[src/rtl/control_mult_fp.sv]
// Sequencing controller for the floating-point multiplier datapath.
// Walks the datapath through operand load, sign/exponent capture, ANCHO_MANT
// shift-add steps, one normalization step and result load. A zero operand
// detected at sign/exponent capture skips the multiply and forces a zero result.
//
// Handshake: Inicio is a level request that is only looked at while idle; a
// request seen outside IDLE is dropped, not queued. Listo is a single-cycle
// completion pulse, coincident with Carga_Res, and Ocupado covers every cycle
// from CARGA through FIN inclusive.
module control_mult_fp #(
  parameter int ANCHO_MANT = 24,
  localparam int CW = (ANCHO_MANT > 1) ? $clog2(ANCHO_MANT) : 1
) (
  input  logic          clk,
  input  logic          rst,
  input  logic          Inicio,
  input  logic          Es_Cero,
  input  logic          Desborde_Norm,
  output logic          Carga_Op,
  output logic          Carga_SE,
  output logic          Paso_Mult,
  output logic          Despl_Norm,
  output logic          Forzar_Cero,
  output logic          Carga_Res,
  output logic          Ocupado,
  output logic          Listo,
  output logic [CW-1:0] Cuenta,
  output logic [2:0]    estado
);

  typedef enum logic [2:0] {
    IDLE      = 3'd0,
    CARGA     = 3'd1,
    SIGNO_EXP = 3'd2,
    MULT      = 3'd3,
    NORM      = 3'd4,
    FIN       = 3'd5
  } estado_t;

  localparam logic [CW-1:0] ULTIMO = CW'(ANCHO_MANT - 1);

  estado_t         state;
  logic [CW-1:0]   cuenta;
  logic            cero;

  // State register, iteration counter and latched zero-operand flag.
  always_ff @(posedge clk) begin
    if (rst) begin
      state  <= IDLE;
      cuenta <= '0;
      cero   <= 1'b0;
    end else begin
      case (state)
        IDLE: begin
          if (Inicio) state <= CARGA;
        end
        CARGA: begin
          state <= SIGNO_EXP;
        end
        SIGNO_EXP: begin
          // Zero flag is captured here only; it steers both the bypass and FIN.
          cero   <= Es_Cero;
          cuenta <= '0;
          state  <= Es_Cero ? FIN : MULT;
        end
        MULT: begin
          if (cuenta == ULTIMO) begin
            cuenta <= '0;
            state  <= NORM;
          end else begin
            cuenta <= cuenta + CW'(1);
          end
        end
        NORM: begin
          state <= FIN;
        end
        FIN: begin
          cero  <= 1'b0;
          state <= IDLE;
        end
        default: begin
          state  <= IDLE;
          cuenta <= '0;
          cero   <= 1'b0;
        end
      endcase
    end
  end

  // Strobes decoded from the registered state only (plus zero flag / overflow).
  assign Carga_Op    = (state == CARGA);
  assign Carga_SE    = (state == SIGNO_EXP);
  assign Paso_Mult   = (state == MULT);
  assign Despl_Norm  = (state == NORM) && Desborde_Norm;
  assign Forzar_Cero = (state == FIN) && cero;
  assign Carga_Res   = (state == FIN);
  assign Listo       = (state == FIN);
  assign Ocupado     = (state != IDLE);
  assign Cuenta      = cuenta;
  assign estado      = state;

endmodule

[config.mk]
export PLATFORM = asap7
export DESIGN_NAME = control_mult_fp
export DESIGN_NICKNAME = d
export VERILOG_FILES = /design/src/rtl/control_mult_fp.sv
export SDC_FILE = /design/constraint.sdc
export NUM_CORES = 1
export LEC_CHECK = 0
export ABC_AREA = 1
export ABC_CLOCK_PERIOD_IN_PS = 260
export BUFFER_PORTS_ARGS = -buffer_cell BUFx4_ASAP7_75t_R
export CORE_MARGIN = 3
export CORE_UTILIZATION = 50
export CORNER = TC
export CTS_BUF_LIST = BUFx8_ASAP7_75t_R
export DETAILED_ROUTE_END_ITERATION = 7
export HOLD_SLACK_MARGIN = 12.0
export PLACE_DENSITY = 0.74
export SLEW_MARGIN = 15
export SYNTH_ARGS = -nofsm -noshare
export SYNTH_HDL_FRONTEND = slang
export SYNTH_SLANG_ARGS = --single-unit
export TNS_END_PERCENT = 100
[constraint.sdc]
# times in ps, capacitances in fF
create_clock -name clk -period 260 [get_ports clk]
set_input_delay 39 -clock clk [delete_from_list [all_inputs] [get_ports clk]]
set_output_delay 39 -clock clk [all_outputs]
set_load 5 [all_outputs]
[asap7_excerpts/config.mk]
# Some lines of asap7/config.mk
# The design's config.mk overrides what is set with ?=.
export DONT_USE_CELLS          = *x1p*_ASAP7* *xp*_ASAP7*
export DONT_USE_CELLS          += SDF* ICG*
export MIN_ROUTING_LAYER       ?= M2
export MIN_CLK_ROUTING_LAYER   ?= M4
export MAX_ROUTING_LAYER       ?= M7
[asap7_excerpts/tech.lef]
# Some lines of asap7/lef/asap7_tech_1x_201209.lef
LAYER M1
  TYPE ROUTING ;
  DIRECTION VERTICAL ;
  PITCH 0.036 ;
  WIDTH 0.018 ;
END M1
LAYER M2
  TYPE ROUTING ;
  DIRECTION HORIZONTAL ;
  WIDTH 0.018 ;
  PITCH 0.045 0.036 ;
END M2
LAYER M3
  TYPE ROUTING ;
  DIRECTION VERTICAL ;
  PITCH 0.036 ;
  WIDTH 0.018 ;
END M3
LAYER M4
  TYPE ROUTING ;
  DIRECTION HORIZONTAL ;
  PITCH 0.048 ;
  WIDTH 0.024 ;
END M4
LAYER M5
  TYPE ROUTING ;
  DIRECTION VERTICAL ;
  PITCH 0.048 ;
  WIDTH 0.024 ;
END M5
LAYER M6
  TYPE ROUTING ;
  DIRECTION HORIZONTAL ;
  PITCH 0.064 ;
  WIDTH 0.032 ;
END M6
LAYER M7
  TYPE ROUTING ;
  DIRECTION VERTICAL ;
  PITCH 0.064 ;
  WIDTH 0.032 ;
  TYPE ROUTING ;
  DIRECTION VERTICAL ;
END M7
# Some lines of asap7/lef/asap7sc7p5t_28_R_1x_220121a.lef
SITE asap7sc7p5t
  CLASS CORE ;
  SIZE 0.054 BY 0.270 ;
END asap7sc7p5t
[asap7_excerpts/setRC.tcl]
# Some lines of asap7/setRC.tcl
# kohm/um and fF/um, for estimates until the routed wires are extracted.
set_layer_rc -layer M2 -resistance 4.62311E-02 -capacitance 1.84542E-01
set_layer_rc -layer M3 -resistance 3.63251E-02 -capacitance 1.53955E-01
set_layer_rc -layer M4 -resistance 2.03083E-02 -capacitance 1.89434E-01
set_layer_rc -layer M5 -resistance 1.93005E-02 -capacitance 1.71593E-01
set_layer_rc -layer M6 -resistance 1.18619E-02 -capacitance 1.76146E-01
set_layer_rc -layer M7 -resistance 1.25311E-02 -capacitance 1.47030E-01
set_wire_rc -signal -resistance 3.23151E-02 -capacitance 1.73323E-01
set_wire_rc -clock -resistance 5.13971E-02 -capacitance 1.44549E-01
[asap7_excerpts/cells.lib]
/* Parts of the Liberty data used for synthesis and timing (excerpt, values as in the source). It
   holds, for a selection of cell families, the type with the most instances after synthesis of run
   1. Some cells of the worst setup path after synthesis of run 1 are included. Some of that path's
   arcs have their delay table, with only the index points near the path's slews and loads. Further
   tables are examples, with their first few index points only. Units and nominal conditions, the
   same in each file, are given once. Everything else is left out. */
/* asap7/lib/NLDM/asap7sc7p5t_AO_RVT_TT_nldm_211120.lib.gz */
library (asap7sc7p5t_AO_RVT_TT_nldm_211120) {
  delay_model : table_lookup;
  capacitive_load_unit (1,ff);
  leakage_power_unit : "1pW";
  time_unit : "1ps";
  voltage_unit : "1V";
  nom_temperature : 25;
  nom_voltage : 0.7;
  operating_conditions (PVT_0P7V_25C) {
    process : 1;
    temperature : 25;
    voltage : 0.7;
  }
  power_lut_template (power_template_7x7_x1) {
    variable_1 : input_transition_time;
    variable_2 : total_output_net_capacitance;
  }
  cell (AOI21x1_ASAP7_75t_R) {
    area : 0.11664;
    leakage_power () {
      value : 126.959;
    }
    pin (Y) {
      direction : output;
      function : "(!A1 * !B) + (!A2 * !B)";
      internal_power () {
        related_pin : "B";
        when : "(!A1 * !A2)";
        rise_power (power_template_7x7_x1) {
          index_1 ("5, 10, 20");
          index_2 ("0.36, 0.72, 1.44");
          values ( \
            "0.253657, 0.257604, 0.26242", \
            "0.247912, 0.252821, 0.257262", \
            "0.24765, 0.247589, 0.24913" \
          );
        }
      }
    }
    pin (A1) {
      direction : input;
      capacitance : 1.11252;
    }
    pin (A2) {
      direction : input;
      capacitance : 0.963289;
    }
    pin (B) {
      direction : input;
      capacitance : 1.13437;
    }
  }
}
/* asap7/lib/NLDM/asap7sc7p5t_INVBUF_RVT_TT_nldm_220122.lib.gz */
library (asap7sc7p5t_INVBUF_RVT_TT_nldm_211120) {
  lu_table_template (delay_template_7x7_x1) {
    variable_1 : input_net_transition;
    variable_2 : total_output_net_capacitance;
  }
  cell (BUFx2_ASAP7_75t_R) {
    area : 0.0729;
    pin (Y) {
      direction : output;
      function : "A";
      timing () {
        related_pin : "A";
        timing_sense : positive_unate;
        timing_type : combinational;
        cell_rise (delay_template_7x7_x1) {
          index_1 ("20, 40");
          index_2 ("2.88, 5.76, 11.52");
          values ( \
            "25.515, 31.5351, 43.0399", \
            "31.04, 37.1229, 48.6769" \
          );
        }
      }
    }
    pin (A) {
      direction : input;
      capacitance : 0.534279;
    }
  }
  cell (BUFx3_ASAP7_75t_R) {
    area : 0.08748;
    pin (Y) {
      direction : output;
      function : "A";
      timing () {
        related_pin : "A";
        timing_sense : positive_unate;
        timing_type : combinational;
        cell_rise (delay_template_7x7_x1) {
          index_1 ("40, 80");
          index_2 ("5.76, 11.52, 23.04");
          values ( \
            "32.3295, 40.228, 55.5787", \
            "39.5581, 47.4627, 62.842" \
          );
        }
      }
    }
    pin (A) {
      direction : input;
      capacitance : 0.62959;
    }
  }
}
/* asap7/lib/NLDM/asap7sc7p5t_SEQ_RVT_TT_nldm_220123.lib */
library (asap7sc7p5t_SEQ_RVT_TT_nldm_220123) {
  lu_table_template (delay_template_7x7) {
    variable_1 : input_net_transition;
    variable_2 : total_output_net_capacitance;
  }
  power_lut_template (passive_power_template_7x1) {
    variable_1 : input_transition_time;
  }
  cell (DFFHQNx1_ASAP7_75t_R) {
    area : 0.2916;
    leakage_power () {
      value : 229.737;
    }
    pin (QN) {
      direction : output;
      function : "IQN";
      timing () {
        related_pin : "CLK";
        timing_sense : non_unate;
        timing_type : rising_edge;
        cell_rise (delay_template_7x7) {
          index_1 ("5, 10");
          index_2 ("2.88, 5.76, 11.52");
          values ( \
            "59.6949, 73.0025, 96.6372", \
            "61.4278, 74.7336, 98.3684" \
          );
        }
      }
    }
    pin (CLK) {
      direction : input;
      capacitance : 0.474736;
      internal_power () {
        when : "(!D * !QN)";
        fall_power (passive_power_template_7x1) {
          index_1 ("5, 10, 20");
          values ( \
            "0.573837, 0.570405, 0.564506" \
          );
        }
      }
    }
    pin (D) {
      direction : input;
      capacitance : 0.558822;
    }
    ff (IQN,IQNN) {
      clocked_on : "CLK";
      next_state : "!D";
    }
  }
}
/* asap7/lib/NLDM/asap7sc7p5t_SIMPLE_RVT_TT_nldm_211120.lib.gz */
library (asap7sc7p5t_SIMPLE_RVT_TT_nldm_211120) {
  lu_table_template (delay_template_7x7_x1) {
    variable_1 : input_net_transition;
    variable_2 : total_output_net_capacitance;
  }
  cell (AND2x2_ASAP7_75t_R) {
    area : 0.08748;
    pin (Y) {
      direction : output;
      function : "(A * B)";
      timing () {
        related_pin : "A";
        timing_sense : positive_unate;
        timing_type : combinational;
        cell_rise (delay_template_7x7_x1) {
          index_1 ("10, 20, 40");
          index_2 ("2.88, 5.76");
          values ( \
            "24.452, 30.7625", \
            "26.7769, 33.0713", \
            "30.6699, 37.0588" \
          );
        }
      }
    }
    pin (A) {
      direction : input;
      capacitance : 0.483326;
    }
    pin (B) {
      direction : input;
      capacitance : 0.526322;
    }
  }
  cell (NAND2x1_ASAP7_75t_R) {
    area : 0.08748;
    leakage_power () {
      value : 91.2355;
    }
    pin (Y) {
      direction : output;
      function : "(!A) + (!B)";
    }
    pin (A) {
      direction : input;
      capacitance : 0.990183;
    }
    pin (B) {
      direction : input;
      capacitance : 0.990331;
    }
  }
}
-- Yosys cells after proc, flatten, opt, wreduce, memory -nomap -nowiden
Index checks and enable logic that the tools add are counted.
- flip-flop bits (word level): 9
- input port bits: 5
- output and inout port bits: 16
- logic and storage cells: 26
- $add $sub $neg: 1
- equal/unequal tests: 8
- multiplexer cells: 7
- reductions and logical operators: 7
- operators with widths (kind ; number):
    $pmux 3 s5 ; 1
    $pmux 5 s2 ; 1
    $mux 3 ; 3
    $reduce_or 4->1 ; 2
    $eq 3x2->1 const B ; 2
    $eq 3x3->1 const B ; 2
    $add 5x1->5 const B ; 1
    $eq 5x5->1 const B ; 1
    $mux 5 ; 1
    $eq 3x1->1 const B ; 1
    $logic_not 3->1 ; 1
    $reduce_bool 3->1 ; 1
    $logic_and 1x1->1 ; 2
    $ne 2x1->1 const B ; 1
    $ne 2x2->1 const B ; 1
    $pmux 1 s2 ; 1
    $reduce_and 2->1 ; 1

-- Depth between registers and ports, before layout
Gate-level depths: netlist of run 1.
- depth after elaboration: 3
- gate-level depth with buffers: 6
- depth with buffers taken out: 6

-- Least setup slack after synthesis of run 1
OpenSTA, ideal clock, no wires.
- path kind: flip-flop to output port
- start point: register state[1], in the netlist estado[1]
- end point: output port Listo
- arrival: 168.2 ps
- data required time: 221.0 ps
- path slack: 52.8 ps
- stages on the path, launching flop included: 4
- path buffers: 2
- cells stage by stage: DFFHQNx1 > BUFx3 > AND2x2 > BUFx2
- word-level cells in the longest chain between the ends: 1
- ends and longest elaborated chain (what ; RTL line ; text):
    start, declared ; 42 ; estado_t state;
    start signal, assigned ; 64 ; state <= Es_Cero ? FIN : MULT;
    $eq 3x3->1 ; - ;
    end, declared ; 26 ; output logic Listo,
No other way between the ends.

-- Worst setup path in the final report of run 1
- start point: register state[1], in the netlist estado[1]
- end point: output port Carga_Op
- word-level cells in the longest chain between the ends: 1
- ends and longest elaborated chain (what ; RTL line ; text):
    $eq 3x1->1 ; 91 ; assign Carga_Op = (state == CARGA);
    end, declared ; 19 ; output logic Carga_Op,
No other way between the ends.

-- The excerpt's cells in the synthesized netlist of run 1
- instances and area (cell ; number ; total area (µm²)):
    DFFHQNx1 ; 9 ; 2.624
    NAND2x1 ; 8 ; 0.700
    AOI21x1 ; 7 ; 0.816
    AND2x2 ; 4 ; 0.350
    BUFx3 ; 1 ; 0.087
    BUFx2 ; 1 ; 0.073
    types not in the excerpt (22) ; 48 ; 5.016
    total ; 78 ; 9.667

-- Cell delays on the worst setup path before layout of run 1
OpenSTA, ideal clock, no wires.
- path kind: flip-flop to output port
- launch clock arrival: 0.0 ps
- arcs (cell ; arc ; edges ; slew at the input (ps) ; output load (fF) ; arc delay (ps)):
    DFFHQNx1 ; CLK to QN ; rise to rise ; 0.0 ; 4.53 ; 65.6
    BUFx3 ; A to Y ; rise to rise ; 50.7 ; 7.23 ; 36.3
    AND2x2 ; A to Y ; rise to rise ; 26.1 ; 5.53 ; 33.8
    BUFx2 ; A to Y ; rise to rise ; 29.4 ; 5.00 ; 32.6
- arrival: 168.2 ps
- data required time: 221.0 ps
- path slack: 52.8 ps

==> impl_metrics.ini, run 1 <==
[outcome]
status = finished clean

[synth]
yosysTopAreaCell = DFFHQNx1
synth.top_cells.by_area = DFFHQNx1 (27%), AOI21x1 (8.4%), NAND2x1 (7.2%), NOR2x1 (6.3%), AND2x2 (3.6%)
synth_cells = 78
synth-warning-count = 1
yosysTopAreaCellShare_pct = 27.15
avgSynthCellArea_um2 = 0.1239
synth-seq-cells = 9
syn_area_um2 = 9.667
synth_nets = 83
ys_seq_area_share_pct = 27.15
synth_cell_types = 28

[floorplanning]
dieHeight_um = 10.40
io_pins = 21
initial_core_util_pct = 55.25
core_um2 = 17.50
fp-row-count = 15
fp.dieW_um = 10.40
die_area_um2 = 108.1

[placement]
dp.final_hpwl_um = 181.3
io_buffers = 20
detailedPlace.worstSlack_ps = 48.36
gp_congestion = 0.4906

[timing]
finClkSkew_ps = 1.017
min_period_over_period_pct = 98.26
hold_viol = 0
tightest_slew_ps = 55.06
max_freq_mhz = 3914
setup_viol = 0
finalCriticalPeriod_ps = 255.5
maxSlewHeadroom_pct = 82.79
setup_slack_ps = 4.535
fin_tns_setup_ps = 0
rsz0062_at_grt = no
slew_viol_final = 0

[global_route]
grt_pass1_wl_um = 340
grt-ovfl-total = 0
grt_use_total_pct = 2.490
grt_max_degree = 11
grt_pass1_vias = 675

[cts]
cts_sinks = 9
clkSlewWorstSetupHoldPaths_ps = 11
htreeDepth = 1
postCtsHoldBufs = 0
clkLatencyLatePin_ps = 42
clockRootBuffer = BUFx8
numCtsBuffers = 3
cts_tree = built
ctsLongestPathBuffers = 2

[route]
vias_per_cell = 5.405
wl_m2_um = 82
wire_per_inst_um = 1.618
remaining_drc_errors = 0
drt_wl_total_um = 212
via_count = 708
first_pass_iters = 2
antenna_left = 0
wl_m4_um = 27
dr.first_iter.drc_count = 20
wl_m3_um = 93

[cells_and_area]
nets = 107
layout_common_cells = BUFx4 (20), DFFHQNx1 (8), NAND2x1 (8)
final_common_cell = BUFx4
area_growth_pct = 33.33
fill_cells = 95
final_core_util_pct = 73.67
antenna_cells = 0
drive_above_1_share_pct = 47.52

[setup_path]
path_cells = BUFx3, AND3x2, BUFx4
crit_fanout = 10
worst-setup-path-type = reg2out
rr_worst_depth = 6
cp-end-kind = output pin
slowest_delay_ps = 70
required_ps = 221
critPathSlowestCell = DFFHQNx1
crit_path_start_kind = flip-flop
arrival_ps = 216

[flow_run]
maxCapViolCount = 0

[min_path]
worstHoldPathCells = 2
hold_path_class = in2reg

[pwr]
ir_worst_vdd_mv = 4.977
p_leak_nw = 13.48
powerDensity_nw_per_um2 = 13610
timing repair:
item                                    CTS  global route
hold endpoints to repair                  0             0
endpoints found under the setup margin    0             1
setup buffers                             0             1
gates resized for setup                   0             1
logic make-up (layout without fill, tap and decap cells):
kind of cell / after synthesis / after routing / share of synthesized area [%]
DFF: 9 / 9 / 27.15
and+or+nand+nor: 34 / 34 / 37.10
buffers and inverters: 17 / 40 / 15.08
AOI/OAI and AO/OA: 18 / 18 / 20.66
critical path: cells and delay by family (launching register included):
| kind | cells | cell delay [ps] |
|---|---|---|
| DFF | 1 | 70 |
| buffers and inverters | 2 | 69 |
| and+or+nand+nor | 1 | 34 |
sequential cells by signal, summed over array words and instances (netlist names):
register / cells
Cuenta: 5
cero: 1
estado: 3
through the flow:
stage	instances	power (mW)	hold slack (ps)	area, µm²
CTS	130	0.1753	16.10	12.79
floorplan	78	0.1047	33.71	9.667
global placement	126	0.1198	61.26	12.22
finish	131	0.1754	16.75	12.89
detailed placement	126	0.1197	61.58	12.22
global route	131	0.1809	17.48	12.89
where the power goes:
part / leakage [nW] / total (mW) / switching [mW] / internal, mW
sequential: 2.04 / 0.0522 / 0.00496 / 0.0473
clock: 0.742 / 0.0561 / 0.0165 / 0.0396
combinational: 10.7 / 0.0671 / 0.0404 / 0.0266
worst paths after layout:
check,startpoint,endpoint,slack [ps]
min,rst,cero,17
min reg2reg,cero,cero,68
max reg2reg,Cuenta[2],estado[0],64
max,estado[1],Carga_Op,5
layer usage:
layer / vias to the layer above / global-route usage (%) / part of all wire (%)
M4: 14 / 1.972 / 13
M2: 366 / 5.211 / 39
M5: 0 / 0.9937 / 4.7
M7: - / 0 / 0
M1: 292 / - / -
M3: 36 / 4.108 / 44
M6: 0 / 0 / 0
synth_stat cells, drive strengths merged:
master,number
OAI21,3
NOR3,1
AND3,3
AO21,4
AOI21,7
NOR2,9
BUF,4
AND2,4
DFFHQN,9
OA21,3
NAND3,2
OR3,4
AOI211,1
AND4,1
NAND2,10
INV,13
cell type report:
type / instances / area (µm²) / area share [%]
Multi-Input combinational cell: 52 / 5.584 / 43.33
Sequential cell: 9 / 2.639 / 20.48
Timing Repair Buffer: 23 / 2.304 / 17.87
Inverter: 13 / 0.9185 / 7.127
Tap cell: 30 / 0.8748 / 6.787
Clock buffer: 3 / 0.5249 / 4.072
Clock inverter: 1 / 0.04374 / 0.3394
Note: power is estimated with default switching activity, not from simulation.
==> run 2, diff against run 1 <==
--- a/config.mk
+++ b/config.mk
@@ -6,7 +6,7 @@
 export NUM_CORES = 1
 export LEC_CHECK = 0
 export ABC_AREA = 1
-export ABC_CLOCK_PERIOD_IN_PS = 260
+export ABC_CLOCK_PERIOD_IN_PS = 270
 export BUFFER_PORTS_ARGS = -buffer_cell BUFx4_ASAP7_75t_R
 export CORE_MARGIN = 3
 export CORE_UTILIZATION = 50
==> constraint.sdc (replaced) <==
# times in ps, capacitances in fF
create_clock -name clk -period 270 [get_ports clk]
set_input_delay 40.5 -clock clk [delete_from_list [all_inputs] [get_ports clk]]
set_output_delay 40.5 -clock clk [all_outputs]
set_load 5 [all_outputs]
==> impl_metrics.ini, run 2 (synthesis results as in run 1) <==
[outcome]
status = finished clean

[cells_and_area]
final_common_cell = BUFx4
area_growth_pct = 31.52
nets = 105
area.sequential_um2 = 2.639
antenna_cells = 0
multi_input_area_um2 = 5.584
largest_reg_flops = 5
drive_above_1_share_pct = 46.46
layout_common_cells = BUFx4 (20), DFFHQNx1 (8), NAND2x1 (8)
final_core_util_pct = 72.67
post_layout_nonfiller_instances = 129
fill_cells = 100

[pwr]
p_leak_nw = 13.17
clkPwrFrac_pct = 31.8
powerDensity_nw_per_um2 = 13070
p_switching_mw = 0.05831
switching_share_pct = 35.09
seqPwrFrac_pct = 31.4
ir_worst_vdd_mv = 4.068
power_frac_comb_pct = 36.8
p_int_mw = 0.1079

[route]
wl_m3_um = 92
wl_m2_um = 71
drt_wl_total_um = 203
wire_per_inst_um = 1.574
first_pass_iters = 2
topRoutingLayerUsed = M5
wl_m4_um = 27
vias_per_cell = 5.264
antenna_left = 0
dr.first_iter.drc_count = 6
via_count = 679
remaining_drc_errors = 0

[setup_path]
rr_worst_depth = 6
reg2reg_from = Cuenta[0]
timing.rr.end = estado[1]
setup.worst_path.start = estado[0]
required_ps = 230
crit_fanout = 5
r2r_setup_slack_ps = 73
endpoint = Despl_Norm
arrival_ps = 221
slowest_delay_ps = 76
critPathSlowestCell = DFFHQNx1
cp-end-kind = output pin
path_cells = NAND2x1, NOR2x1, AND2x2, BUFx4
crit_path_start_kind = flip-flop
worst-setup-path-type = reg2out

[placement]
io_buffers = 20
dp.final_hpwl_um = 174.1
gp_congestion = 0.4839
dpl.cell_count = 125

[floorplanning]
core_um2 = 17.50
dieHeight_um = 10.40
fp.dieW_um = 10.40
fp-row-count = 15
initial_core_util_pct = 55.25
die_area_um2 = 108.1
io_pins = 21

[timing]
hold_viol = 0
max_freq_mhz = 3818
setup_viol = 0
fin_tns_setup_ps = 0
tightest_slew_ps = 68.97
hold_ws_ps = 17.83
maxSlewHeadroom_pct = 78.45
slew_viol_final = 0
finalCriticalPeriod_ps = 261.9
min_period_over_period_pct = 97.01
finClkSkew_ps = 0.8472
rsz0062_at_grt = no

[flow_run]
maxCapViolCount = 0

[global_route]
grt_max_degree = 11
grt-ovfl-total = 0
grt_pass1_wl_um = 323
grt_pass1_vias = 634
grt_use_total_pct = 2.389

[cts]
clkSlewWorstSetupHoldPaths_ps = 11
clockRootBuffer = BUFx8
cts_tree = built
postCtsHoldBufs = 0
cts_sinks = 9
ctsLongestPathBuffers = 2
htreeDepth = 1
clkLatencyLatePin_ps = 42
numCtsBuffers = 3

[min_path]
worstHoldPathCells = 2
hold_path_class = in2reg
[run 2: changes by cell type in the layout (fill, tap and decap cells not counted), sizes merged]
cell	delta
BUF	-2
[run 2: how the worst min path moves through the flow]
stage	startpoint	endpoint	slack, ps
floorplan	rst	Cuenta[3]	35
global placement	rst	Cuenta[4]	62
detailed placement	rst	Cuenta[4]	63
CTS	rst	cero	18
global route	rst	cero	17
finish	rst	cero	18
[run 2: power by group through the flow]
| stage | Sequential (mW) | Clock [mW] | Combinational [mW] |
|---|---|---|---|
| after global routing | 0.0525 | 0.0555 | 0.0642 |
| after global placement | 0.0529 | 0 | 0.0623 |
| final | 0.0522 | 0.0528 | 0.0612 |
| after floorplan | 0.0511 | 0 | 0.0497 |
| after CTS | 0.0522 | 0.0535 | 0.0623 |
| after detailed placement | 0.0529 | 0 | 0.0622 |
[run 2: layer usage]
layer	global-route usage (%)	vias to the layer above
M1	-	289
M2	4.584	337
M3	4.191	39
M4	2.045	14
M5	0.9569	0
M6	0	0
M7	0	-
[run 2: through the flow]
stage | power [mW] | instance area [µm²] | setup WS (ps)
floorplan | 0.1008 | 9.667 | 61.29
global placement | 0.1152 | 12.13 | 40.98
detailed placement | 0.1151 | 12.13 | 39.00
CTS | 0.1679 | 12.71 | 6.608
global route | 0.1721 | 12.71 | 0.9052
finish | 0.1662 | 12.71 | 8.067
[run 2: worst max-delay path: cells and delay by family, from the launching register on]
kind	cells	cell delay, ps
flip-flops	1	76
AND/OR/NAND/NOR	3	73
buffers and inverters	1	30
[run 2: repair_timing]
| action | CTS | global route |
|---|---|---|
| setup endpoints to repair | 4 | 0 |
| setup buffers | 0 | 0 |
| gates resized for setup | 1 | 0 |
| hold endpoints to repair | 0 | 0 |
[run 2: cell type report]
| class | count | area share (%) |
|---|---|---|
| inverter | 13 | 7.225 |
| clock inverter | 1 | 0.3440 |
| sequential | 9 | 20.76 |
| tap | 30 | 6.881 |
| timing repair buffer | 21 | 16.74 |
| clock buffer | 3 | 4.128 |
| multi-input combinational | 52 | 43.92 |
==> run 3, diff against run 2 <==
--- a/config.mk
+++ b/config.mk
@@ -14,6 +14,7 @@
 export CTS_BUF_LIST = BUFx8_ASAP7_75t_R
 export DETAILED_ROUTE_END_ITERATION = 7
 export HOLD_SLACK_MARGIN = 12.0
+export MAX_ROUTING_LAYER = M5
 export PLACE_DENSITY = 0.74
 export SLEW_MARGIN = 15
 export SYNTH_ARGS = -nofsm -noshare
==> impl_metrics.ini, run 3 (synthesis results as in run 1) <==
[setup_path]
slowest_delay_ps = 76
critPathSlowestCell = DFFHQNx1
setup.worst_path.start = estado[0]
path_buf_inv = 1
worst-setup-path-type = reg2out
rr_worst_depth = 5
arrival_ps = 222
crit_path_start_kind = flip-flop
r2r_setup_slack_ps = 73
path_cells = NAND2x1, NOR2x1, AND2x2, BUFx4
crit_fanout = 5
crit_family = flip-flops
timing.rr.end = estado[1]
reg2reg_from = estado[0]
cp-end-kind = output pin
required_ps = 230

[cells_and_area]
final_common_cell = BUFx4
layout_common_cells = BUFx4 (20), DFFHQNx1 (8), NAND2x1 (8)
largest_reg_flops = 5
fill_cells = 101
antenna_cells = 0
drive_above_1_share_pct = 46.46
final_core_util_pct = 72.67
nets = 105
post_layout_nonfiller_instances = 129
area_growth_pct = 31.52

[global_route]
grt_use_total_pct = 3.043
grt_pass1_vias = 628
grt_pass1_wl_um = 316
grt-ovfl-total = 0
grt_max_degree = 11

[cts]
cts_resized = 1
post-cts-setup-buffer-count = 0
numCtsBuffers = 3
cts_sinks = 9
postCtsHoldBufs = 0
ctsLongestPathBuffers = 2
htreeDepth = 1
cts_tree = built
clockRootBuffer = BUFx8
clkSlewWorstSetupHoldPaths_ps = 11
clkLatencyLatePin_ps = 42

[timing]
fin_tns_setup_ps = 0
min_period_over_period_pct = 97.10
setup_viol = 0
maxSlewHeadroom_pct = 78.62
finClkSkew_ps = 1.043
finalCriticalPeriod_ps = 262.2
tightest_slew_ps = 68.42
slew_viol_final = 0
rsz0062_at_grt = no
max_freq_mhz = 3814
hold_ws_ps = 17.47
hold_viol = 0

[route]
dr.first_iter.drc_count = 0
via_count = 703
first_pass_iters = 1
remaining_drc_errors = 0
drt_wl_total_um = 205
antenna_left = 0
vias_per_cell = 5.450
wire_per_inst_um = 1.589

[placement]
dp.final_hpwl_um = 176.2
gp_congestion = 0.4919
io_buffers = 20
dpl.cell_count = 125

[floorplanning]
fp.dieW_um = 10.40
die_area_um2 = 108.1
core_um2 = 17.50
io_pins = 21
initial_core_util_pct = 55.25
dieHeight_um = 10.40
fp-row-count = 15

[pwr]
total_power_mw = 0.1673
p_leak_nw = 13.17
powerDensity_nw_per_um2 = 13160
ir_worst_vdd_mv = 4.097

[flow_run]
maxCapViolCount = 0

[min_path]
hold_end = cero
worstHoldPathCells = 2
hold_path_class = in2reg
min_from = rst

[outcome]
status = finished clean
==> run 3: cell counts in the layout (fill, tap and decap cells not counted) <==
No cell type changed its count.
==> run 3: metal layers <==
metal | up-vias | wire (µm) | part of all wire (%) | GRT usage, %
M7 | - | 0 | 0 | -
M2 | 365 | 75 | 37 | 4.397
M6 | 0 | 0 | 0 | -
M1 | 288 | - | - | -
M3 | 36 | 92 | 45 | 4.274
M4 | 14 | 30 | 15 | 2.118
M5 | 0 | 7 | 3.4 | 0.7361
==> run 3: how the worst max path moves through the flow <==
stage	endpoint	depth (start not counted)	slack [ps]
after floorplan	Listo	3	61
after global placement	Listo	3	41
after detailed placement	Carga_Res	3	39
after CTS	Despl_Norm	4	7
after global routing	Despl_Norm	4	1
final	Despl_Norm	4	8
==> run 3: cell type report <==
cell class | instances | area, µm² | share of cell area (%)
clock buffer | 3 | 0.5249 | 4.128
clock inverter | 1 | 0.04374 | 0.3440
multi-input combinational | 52 | 5.584 | 43.92
tap | 30 | 0.8748 | 6.881
sequential | 9 | 2.639 | 20.76
timing repair buffer | 21 | 2.129 | 16.74
inverter | 13 | 0.9185 | 7.225
==> run 3: power breakdown <==
part	internal [mW]	switching [mW]	total (mW)
clock	0.0382	0.0157	0.0539
combinational	0.0243	0.0370	0.0613
sequential	0.0454	0.00667	0.0521
==> run 3: through the flow <==
step	worst slack, ps	instance area, µm²
floorplan	61.29	9.667
global placement	40.95	12.13
detailed placement	38.85	12.13
CTS	6.709	12.71
global route	1.016	12.71
finish	7.824	12.71
